### src/rtl/adder_rr_arbiter.sv
// Round-robin arbiter sharing one combinational adder between N requesters,
// with a single-entry registered result stage tagged by the winner's index.

module adder #(
    parameter int W = 16
) (
    input  logic [W-1:0] I_IN1,
    input  logic [W-1:0] I_IN2,
    output logic [W:0]   O_OUT
);
    assign O_OUT = {1'b0, I_IN1} + {1'b0, I_IN2};
endmodule

module adder_rr_arbiter #(
    parameter int W   = 16,
    parameter int N   = 4,
    parameter int IDW = (N > 1) ? $clog2(N) : 1
) (
    input  logic             I_CLK,
    input  logic             I_RST_N,
    input  logic [N-1:0]     I_REQ_VLD,
    input  logic [N*W-1:0]   I_REQ_IN1,
    input  logic [N*W-1:0]   I_REQ_IN2,
    output logic [N-1:0]     O_REQ_RDY,
    output logic             O_RES_VLD,
    output logic [W:0]       O_RES,
    output logic [IDW-1:0]   O_RES_ID,
    input  logic             I_RES_RDY
);

    logic [IDW-1:0] ptr_q, ptr_d;
    logic [IDW-1:0] res_id_q, res_id_d;
    logic [W:0]     res_q, res_d;
    logic           res_vld_q, res_vld_d;

    logic           free;
    logic           gnt_any;
    logic [N-1:0]   gnt;
    logic [IDW-1:0] gnt_id;
    logic [IDW:0]   scan;
    logic [IDW-1:0] idx;
    logic [W-1:0]   op1, op2;
    logic [W:0]     sum;

    // Scan from ptr upward with wrap; the first valid requester wins.
    // Reset gates the grant so nothing is offered while held in reset.
    always_comb begin
        free    = !res_vld_q || I_RES_RDY;
        gnt     = '0;
        gnt_id  = '0;
        gnt_any = 1'b0;
        scan    = '0;
        idx     = '0;
        for (int k = 0; k < N; k++) begin
            scan = {1'b0, ptr_q} + (IDW+1)'(k);
            if (scan >= (IDW+1)'(N)) begin
                scan = scan - (IDW+1)'(N);
            end
            idx = scan[IDW-1:0];
            if (!gnt_any && free && I_RST_N && I_REQ_VLD[idx]) begin
                gnt_any     = 1'b1;
                gnt[idx]    = 1'b1;
                gnt_id      = idx;
            end
        end
    end

    assign op1 = I_REQ_IN1[gnt_id*W +: W];
    assign op2 = I_REQ_IN2[gnt_id*W +: W];

    adder #(.W(W)) u_adder (
        .I_IN1 (op1),
        .I_IN2 (op2),
        .O_OUT (sum)
    );

    always_comb begin
        ptr_d     = ptr_q;
        res_d     = res_q;
        res_id_d  = res_id_q;
        res_vld_d = res_vld_q;
        if (gnt_any) begin
            ptr_d     = (gnt_id == IDW'(N-1)) ? '0 : gnt_id + 1'b1;
            res_d     = sum;
            res_id_d  = gnt_id;
            res_vld_d = 1'b1;
        end else if (I_RES_RDY) begin
            res_vld_d = 1'b0;
        end
    end

    always_ff @(posedge I_CLK or negedge I_RST_N) begin
        if (!I_RST_N) begin
            ptr_q     <= '0;
            res_q     <= '0;
            res_id_q  <= '0;
            res_vld_q <= 1'b0;
        end else begin
            ptr_q     <= ptr_d;
            res_q     <= res_d;
            res_id_q  <= res_id_d;
            res_vld_q <= res_vld_d;
        end
    end

    assign O_REQ_RDY = gnt;
    assign O_RES_VLD = res_vld_q;
    assign O_RES     = res_q;
    assign O_RES_ID  = res_id_q;

endmodule
### config.mk
export PLATFORM = ihp-sg13g2
export DESIGN_NAME = adder_rr_arbiter
export DESIGN_NICKNAME = d
export VERILOG_FILES = /design/src/rtl/adder_rr_arbiter.sv
export SDC_FILE = /design/constraint.sdc
export NUM_CORES = 1
export LEC_CHECK = 0
export ABC_AREA = 1
export BUFFER_PORTS_ARGS = -buffer_cell sg13g2_buf_2
export CORE_UTILIZATION = 50
export DETAILED_ROUTE_END_ITERATION = 6
export PLACE_DENSITY_LB_ADDON = 0.2
export RECOVER_POWER = 25
export SKIP_LAST_GASP = 1
export SLEW_MARGIN = 20
export SYNTH_ARGS = -nofsm -noshare
export SYNTH_HDL_FRONTEND = slang
export SYNTH_SLANG_ARGS = --single-unit
### constraint.sdc
create_clock -name I_CLK -period 6.6 [get_ports I_CLK]
set_input_delay 0.66 -clock I_CLK [delete_from_list [all_inputs] [get_ports I_CLK]]
set_output_delay 0.66 -clock I_CLK [all_outputs]
set_load 0.1 [all_outputs]
==> flow_metrics.tcl, run 1 <==
set metrics [dict create \
    syn_inst 504 \
    drv_fanout 0 \
    tap_cells 0 \
    grtUsagemetal4_pct 0.146 \
    row_count 26 \
    h-tree-depth 2 \
    crit_top_cell "nand2_2" \
    grt_pass1_vias 3618 \
    via_count 3662 \
    gr-total-overflow 0 \
    finalSetupTns_ps 0 \
    status "complete, no violations" \
    cts_hold_buf 0 \
    clockRootBuffer "buf_4" \
    syn_area_per_cell_um2 10.5 \
    finalCritPeriodShare_pct 54.6 \
    crit_path_end_kind "register" \
    routed_wl_um 13700 \
    io_buffer_count 158 \
    drv_cap 0 \
    synth_cell_types 26 \
    critPathRequiredTime_ps 6680 \
    drt_iter0_drc 204 \
    most-common-layout-cells "157 x buf_2, 97 x nand2_1, 79 x a21oi_1" \
    slew_violations 0 \
    cp_top_family "simple AND/OR/NAND/NOR gates" \
    arrival_ps 3680 \
    setup_ws_ps 3000 \
    syn_to_final_growth_pct 26.0 \
    cts_made_buffers 5 \
    synth_seq_area_share_pct 20.4 \
    crit_path_top_delay_cell "xor2_1" \
    antenna_found_initial 0 \
    drt_pass1_iterations 4 \
    synth_seq_cells 22 \
    grt_first_pass_wirelength_um 21400 \
    max_freq_mhz 278 \
    avgViaCountPerCell 5.37 \
    top_usage_layer "Metal2" \
    die_area_mm2 0.0190 \
    ant_nets 0 \
    place_ws_ps 2910 \
    drive_gt1_share_pct 27.4 \
    use_metal3_pct 13.4 \
    io_pins 159 \
    nets 817 \
    synth_warnings 1 \
    clkLatencyLatePin_ps 190 \
    grt_max_degree 9 \
    hold_class "reg -> reg" \
    skew_ps 2.96 \
    start_util_pct 52.7 \
    core_area_mm2 0.0100 \
    instances_no_fill 682 \
    rsz0062_at_grt "false" \
    setup_viol 0 \
    cts_resized 0 \
    final_common_cell "buf_2" \
    die_w_um 138 \
    drc 0 \
    worst-path-buf-inv 7 \
    cp-start-kind "register" \
    path_clk_slew_ps 50 \
    synth_area_mm2 0.00529 \
    cpPeakStageDelay_ps 290 \
    clock_sinks 22 \
    synthTopCellsByArea "dfrbpq_1 20%, a21oi_1 14%, nand2_1 13%" \
    routabilityCongestion 0.580 \
    use_metal2_pct 25.9 \
    path_max_fanout 8 \
    globalRouteTotalUtil_pct 9.45 \
    tightest_slew_ps 259 \
    cts_max_path_buffers 2 \
    synth_top_cell_by_area "dfrbpq_1" \
    worst_hold_slack_ps 297 \
    period_needed_ps 3600 \
    postSynthNetCount 639 \
    hold_viol_final 0 \
    fp.dieH_um 138 \
    dp.cells 675 \
    postCtsSetupBuffers 0 \
    dpl.hpwl_um 11900 \
    wl_per_cell_um 20.0 \
    relSlewSlack_pct 89.7 \
    antenna_cells 0 \
    synth_top_area_share_pct 20.4 \
    critical_path_class "reg -> reg" \
    cts_tree "done" \
]
==> tightest hold or removal path, stage by stage, from the launching register on <==
cell	delay, ps
dfrbpq_1	180
nand2_1	40
nand2_1	40
==> cells in the mapped netlist (all sizes together) <==
master	number
nor2	44
nand4	3
a22oi	9
xor2	4
nor2b	13
nand2	117
nand3b	5
xnor2	6
buf	27
a21o	4
inv	69
nand2b	20
o21ai	47
nor3	1
dfrbpq	22
nand3	34
a21oi	79
==> registers in the layout (all words and copies together), names as in the netlist <==
register / flops
O_RES: 17
O_RES_ID: 2
ptr_q: 2
O_RES_VLD: 1
==> final timing paths <==
| check | depth (start not counted) | startpoint | slack (ps) | end |
|---|---|---|---|---|
| worst max-delay path | 31 | ptr_q[0]$_DFFE_PN0P_ | 3000 | O_RES[15]$_DFFE_PN0P_ |
| max in group asynchronous | 3 | I_RST_N | 5390 | O_RES[9]$_DFFE_PN0P_ |
| worst min register to register | 2 | O_RES[15]$_DFFE_PN0P_ | 300 | O_RES[15]$_DFFE_PN0P_ |
| worst min-delay path | 2 | O_RES[15]$_DFFE_PN0P_ | 300 | O_RES[15]$_DFFE_PN0P_ |
| worst max register to register | 31 | ptr_q[0]$_DFFE_PN0P_ | 3000 | O_RES[15]$_DFFE_PN0P_ |
| min in group asynchronous | 1 | I_RST_N | 670 | O_RES_ID[1]$_DFFE_PN0P_ |
==> cell type report <==
class                   count  area [µm²]
flip-flops and latches     22        1080
fillers                   604        3380
inverters                  69         383
clock inverters             2        10.9
multi-input cells         386        3400
repair buffers            198        1720
clock buffers               5        72.6
==> per-layer routing <==
metal / part of all wire [%] / wire (µm)
Metal2: 58 / 7860
Metal3: 39 / 5350
Metal4: 3.3 / 449
Metal5: 0 / 0
==> per-stage QoR <==
stage | instance area [µm²] | utilization, %
final | 6670 | 66.4
after global placement | 6590 | 65.5
after global routing | 6670 | 66.4
after detailed placement | 6590 | 65.5
after CTS | 6670 | 66.4
after floorplan | 5290 | -
==> logic make-up (layout without fill, tap and decap cells) <==
group | count (synthesis) | after routing | synth area share [%]
AOI/OAI and AO/OA | 139 | 139 | 24.4
buffers and inverters | 96 | 274 | 15.3
xor gates and xnor gates | 10 | 10 | 2.74
DFF | 22 | 22 | 20.4
and+or+nand+nor | 237 | 237 | 37.1
Power of run 1 is left out: the tool's default activity adds up to more than one toggle a clock period on the data nets, which glitch-free logic cannot reach.
==> run 2, diff against run 1 <==
Settings changed: CORE_UTILIZATION 50 to 45.
Clock period 6.6 ns to 3.2 ns, I/O delays scaled along.
==> run 2 against run 1 <==
Final cell count grew 4.3%. Critical path depth grew 3. Worst hold slack gained 4.4 ps. Clock skew grew 2.6 ps. Setup slack lost 2800 ps. Fmax grew 21%. Clock-buffer cell count is the same. Register-to-register slack lost 2800 ps. Routed wire length grew 2.4%. Non-clock buffer count grew 29. Cell area grew 4.6%. First-iteration DRC count shrank 18%.
==> flow_metrics.tcl, run 2 (synthesis gave the netlist of run 1 again) <==
set metrics [dict create \
    tightest_slew_ps 252 \
    crit_top_cell "nand2_2" \
    instances_no_fill 711 \
    finalCritPeriodShare_pct 93.2 \
    cts_max_path_buffers 2 \
    final_common_cell "buf_2" \
    clock_sinks 22 \
    clkLatencyLatePin_ps 190 \
    setup_viol 0 \
    io_pins 159 \
    multiInputGateArea_mm2 0.00344 \
    crit_path_end_kind "register" \
    worst_hold_slack_ps 301 \
    via_count 3693 \
    path_clk_slew_ps 40 \
    wl_per_cell_um 19.7 \
    drv_cap 0 \
    relSlewSlack_pct 90.0 \
    drc 0 \
    dpl.hpwl_um 11900 \
    maxUsedRoutingLayer "Metal4" \
    dr_wl_metal3_um 5340 \
    cts_tree "done" \
    fp.dieH_um 143 \
    period_needed_ps 2980 \
    avgViaCountPerCell 5.19 \
    row_count 28 \
    skew_ps 5.55 \
    antenna_found_initial 0 \
    place_ws_ps -63.6 \
    cp-startpoint "ptr_q[0]$_DFFE_PN0P_" \
    antenna_cells 0 \
    cts_made_buffers 5 \
    cpPeakStageDelay_ps 240 \
    routabilityCongestion 0.571 \
    r2r_cells 34 \
    reg2reg_slack_ps 220 \
    routed_wl_um 14000 \
    critPathRequiredTime_ps 3270 \
    io_buffer_count 158 \
    drt_iter0_drc 168 \
    syn_to_final_growth_pct 31.8 \
    most-common-layout-cells "166 x buf_2, 92 x nand2_1, 77 x a21oi_1" \
    reg2reg_to "O_RES[15]$_DFFE_PN0P_" \
    core_area_mm2 0.0114 \
    drv_fanout 0 \
    globalRouteTotalUtil_pct 8.72 \
    crit_path_top_delay_cell "dfrbpq_2" \
    hold_viol_final 0 \
    wl_metal4_um 352 \
    endpoint "O_RES[15]$_DFFE_PN0P_" \
    start_util_pct 46.3 \
    ant_nets 0 \
    cts_hold_buf 0 \
    cp-start-kind "register" \
    path_max_fanout 6 \
    h-tree-depth 2 \
    grt_max_degree 9 \
    status "complete, no violations" \
    critical_path_class "reg -> reg" \
    arrival_ps 3060 \
    die_w_um 143 \
    hold_class "reg -> reg" \
    clockRootBuffer "buf_4" \
    max_freq_mhz 335 \
    gr-total-overflow 0 \
    tap_cells 0 \
    fillers 723 \
    ff_latch_area_mm2 0.00108 \
    drive_gt1_share_pct 29.5 \
    hold_depth 2 \
    finalSetupTns_ps 0 \
    drt_pass1_iterations 5 \
    nets 846 \
    grt_pass1_vias 3543 \
    die_area_mm2 0.0206 \
    setup_ws_ps 216 \
    r2r_start "ptr_q[0]$_DFFE_PN0P_" \
    largest_reg_flops 17 \
    wl_metal2_um 8300 \
    grt_first_pass_wirelength_um 21000 \
    dp.cells 679 \
    slew_violations 0 \
]
[run 2: changes by cell type in the layout (fill, tap and decap cells not counted), moves of 2 or more]
cell     previous run  this run
a21oi_1            79        77
a21oi_2             0         2
nor2_2              2         4
buf_1              41        57
buf_4               5         8
nor2_1             42        40
nand2_1            97        92
buf_2             157       166
nand2_2            20        25
[run 2: per-stage QoR]
| step | utilization [%] | cell area [µm²] |
|---|---|---|
| 2_1_floorplan | - | 5290 |
| 3_3_place_gp | 57.9 | 6620 |
| 3_5_place_dp | 57.9 | 6620 |
| 4_1_cts | 58.8 | 6720 |
| 5_1_grt | 61.0 | 6970 |
| 6_report | 61.0 | 6970 |
[run 2: worst min path at each step]
stage                                       start                      end  slack [ps]
after floorplan                           I_RST_N     O_RES[0]$_DFFE_PN0P_         420
after global placement      O_RES[15]$_DFFE_PN0P_    O_RES[15]$_DFFE_PN0P_         280
after detailed placement    O_RES[15]$_DFFE_PN0P_    O_RES[15]$_DFFE_PN0P_         280
after CTS                   O_RES[15]$_DFFE_PN0P_    O_RES[15]$_DFFE_PN0P_         300
after global routing      O_RES_ID[0]$_DFFE_PN0P_  O_RES_ID[0]$_DFFE_PN0P_         330
final                       O_RES[15]$_DFFE_PN0P_    O_RES[15]$_DFFE_PN0P_         300
[run 2: per-layer routing]
metal / track usage [%] / vias up
Metal2: 23.8 / 1562
Metal5: 0 / -
Metal1: - / 2056
Metal4: 0 / 0
Metal3: 12.4 / 75
[run 2: final cells by class]
class | instances | share of cell area [%]
Timing Repair Buffer | 227 | 28.5
Sequential cell | 22 | 15.5
Inverter | 69 | 5.54
Clock buffer | 5 | 1.04
Clock inverter | 2 | 0.156
Multi-Input combinational cell | 386 | 49.3
[run 2: repair_timing]
item,4_1_cts,5_1_grt
setup endpoints to repair,2,5
setup buffers,2,24
pin swaps,1,17
gates resized for setup,0,24
[run 2: worst max-delay path: cells and delay by family (launching register included)]
family,cells,cell delay (ps)
and+or+nand+nor,29,2000
buffers and inverters,3,290
DFF,1,240
xor gates and xnor gates,1,170
AOI/OAI and AO/OA,1,170
Power of run 2 is left out for the same reason.
==> run 3, diff against run 2 <==
Settings changed: PLACE_DENSITY from default to 0.8, PLACE_DENSITY_LB_ADDON 0.2 to default.
==> run 3 against run 2 <==
Register-to-register slack lost 40 ps. Cell area grew 1.8%. Routed wire length grew 6.2%. Clock-buffer cell count is the same. Global-route usage grew 0.089 points. Die area is the same. Via count grew 7.6%.
==> flow_metrics.tcl, run 3 (synthesis gave the netlist of run 1 again) <==
set metrics [dict create \
    maxUsedRoutingLayer "Metal4" \
    crit_top_cell "buf_1" \
    drt_pass1_iterations 5 \
    dpl.hpwl_um 12100 \
    status "complete, no violations" \
    cp_top_family "buffers and inverters" \
    fp.dieH_um 143 \
    routabilityCongestion 0.582 \
    grt_pass1_vias 3554 \
    wl_per_cell_um 20.5 \
    final_common_cell "buf_2" \
    hold_viol_final 0 \
    tightest_slew_ps 232 \
    die_area_mm2 0.0206 \
    drt_iter0_drc 299 \
    cts_max_path_buffers 2 \
    relSlewSlack_pct 90.7 \
    die_w_um 143 \
    fillers 669 \
    rsz0062_at_grt "true" \
    routed_wl_um 14900 \
    globalRouteTotalUtil_pct 8.81 \
    core_area_mm2 0.0114 \
    drv_cap 0 \
    cpPeakStageDelay_ps 250 \
    nets 861 \
    h-tree-depth 2 \
    crit_path_end_kind "primary output" \
    clockRootBuffer "buf_4" \
    grt_max_degree 9 \
    path_clk_slew_ps 40 \
    path_max_fanout 5 \
    drv_fanout 0 \
    slew_violations 0 \
    cts_made_buffers 5 \
    start_util_pct 46.3 \
    wl_metal2_um 8360 \
    avgViaCountPerCell 5.47 \
    hold_class "reg -> reg" \
    clock_sinks 22 \
    via_count 3972 \
    wl_metal4_um 967 \
    dr_wl_metal3_um 5530 \
    row_count 28 \
    finalCritPeriodShare_pct 98.1 \
    fin_util_pct 62.1 \
    io_pins 159 \
    critical_path_class "reg -> out" \
    clkLatencyLatePin_ps 190 \
    drc 0 \
    period_needed_ps 3140 \
    largest_reg_flops 17 \
    skew_ps 1.93 \
    critPathRequiredTime_ps 2880 \
    tap_cells 0 \
    worst-path-buf-inv 23 \
    crit_path_top_delay_cell "dfrbpq_1" \
    antenna_cells 0 \
    drive_gt1_share_pct 29.8 \
    arrival_ps 2820 \
    syn_to_final_growth_pct 34.2 \
    most-common-layout-cells "169 x buf_2, 89 x nand2_1, 77 x a21oi_1" \
    cp-start-kind "register" \
    max_freq_mhz 319 \
    cts_tree "done" \
    grt_first_pass_wirelength_um 21100 \
    setup_viol 0 \
    ant_nets 0 \
    antenna_found_initial 0 \
    reg2reg_slack_ps 180 \
    io_buffer_count 158 \
    gr-total-overflow 0 \
]
## run 3: changes by cell type in the layout (fill, tap and decap cells not counted)
cell     delta
buf_4       -2
nand2_1     -3
buf_2       +3
inv_4       -1
inv_2       +2
nand2_2     +3
buf_1      +13
buf_8       +1
inv_1       -1
## run 3: worst paths after layout
check                                           start               endpoint  depth (start not counted)
worst max register to register   ptr_q[0]$_DFFE_PN0P_  O_RES[14]$_DFFE_PN0P_                         32
min in group asynchronous                     I_RST_N   ptr_q[0]$_DFFE_PN0P_                          2
worst min-delay path            O_RES[14]$_DFFE_PN0P_  O_RES[14]$_DFFE_PN0P_                          2
worst max-delay path             ptr_q[1]$_DFFE_PN0P_           O_REQ_RDY[2]                         30
worst min register to register  O_RES[14]$_DFFE_PN0P_  O_RES[14]$_DFFE_PN0P_                          2
max in group asynchronous                     I_RST_N  O_RES[10]$_DFFE_PN0P_                          3
## run 3: what timing repair did
item,in CTS,in global routing
endpoints found under the setup margin,0,6
setup buffers,0,40
hold buffers,0,0
resized for setup,0,24
## run 3: per-layer routing
metal / global-route usage, % / up-vias
Metal1: - / 2083
Metal2: 24.4 / 1694
Metal3: 12.1 / 195
Metal4: 0.159 / 0
Metal5: 0 / -
## run 3: cell type report
| type | instances | area, µm² | share of cell area [%] |
|---|---|---|---|
| clock inverters | 2 | 10.9 | 0.153 |
| multi-input cells | 386 | 3450 | 48.6 |
| inverters | 69 | 385 | 5.42 |
| repair buffers | 242 | 2100 | 29.6 |
| flip-flops and latches | 22 | 1080 | 15.2 |
| clock buffers | 5 | 72.6 | 1.02 |
## run 3: through the flow
stage	std cells	worst slack (ps)	hold WS, ps	setup TNS [ps]	area (µm²)
global route	726	-106	317	-369	7100
floorplan	504	306	417	0	5290
global placement	679	238	286	0	6640
CTS	686	32.4	304	0	6720
finish	726	60.9	299	0	7100
detailed placement	679	50.5	289	0	6640
## run 3: tightest hold or removal path: cells and delay by family (launching register included)
family | cells | cell delay, ps
AND/OR/NAND/NOR | 2 | 80
flip-flops | 1 | 180
Power of run 3 is left out for the same reason.
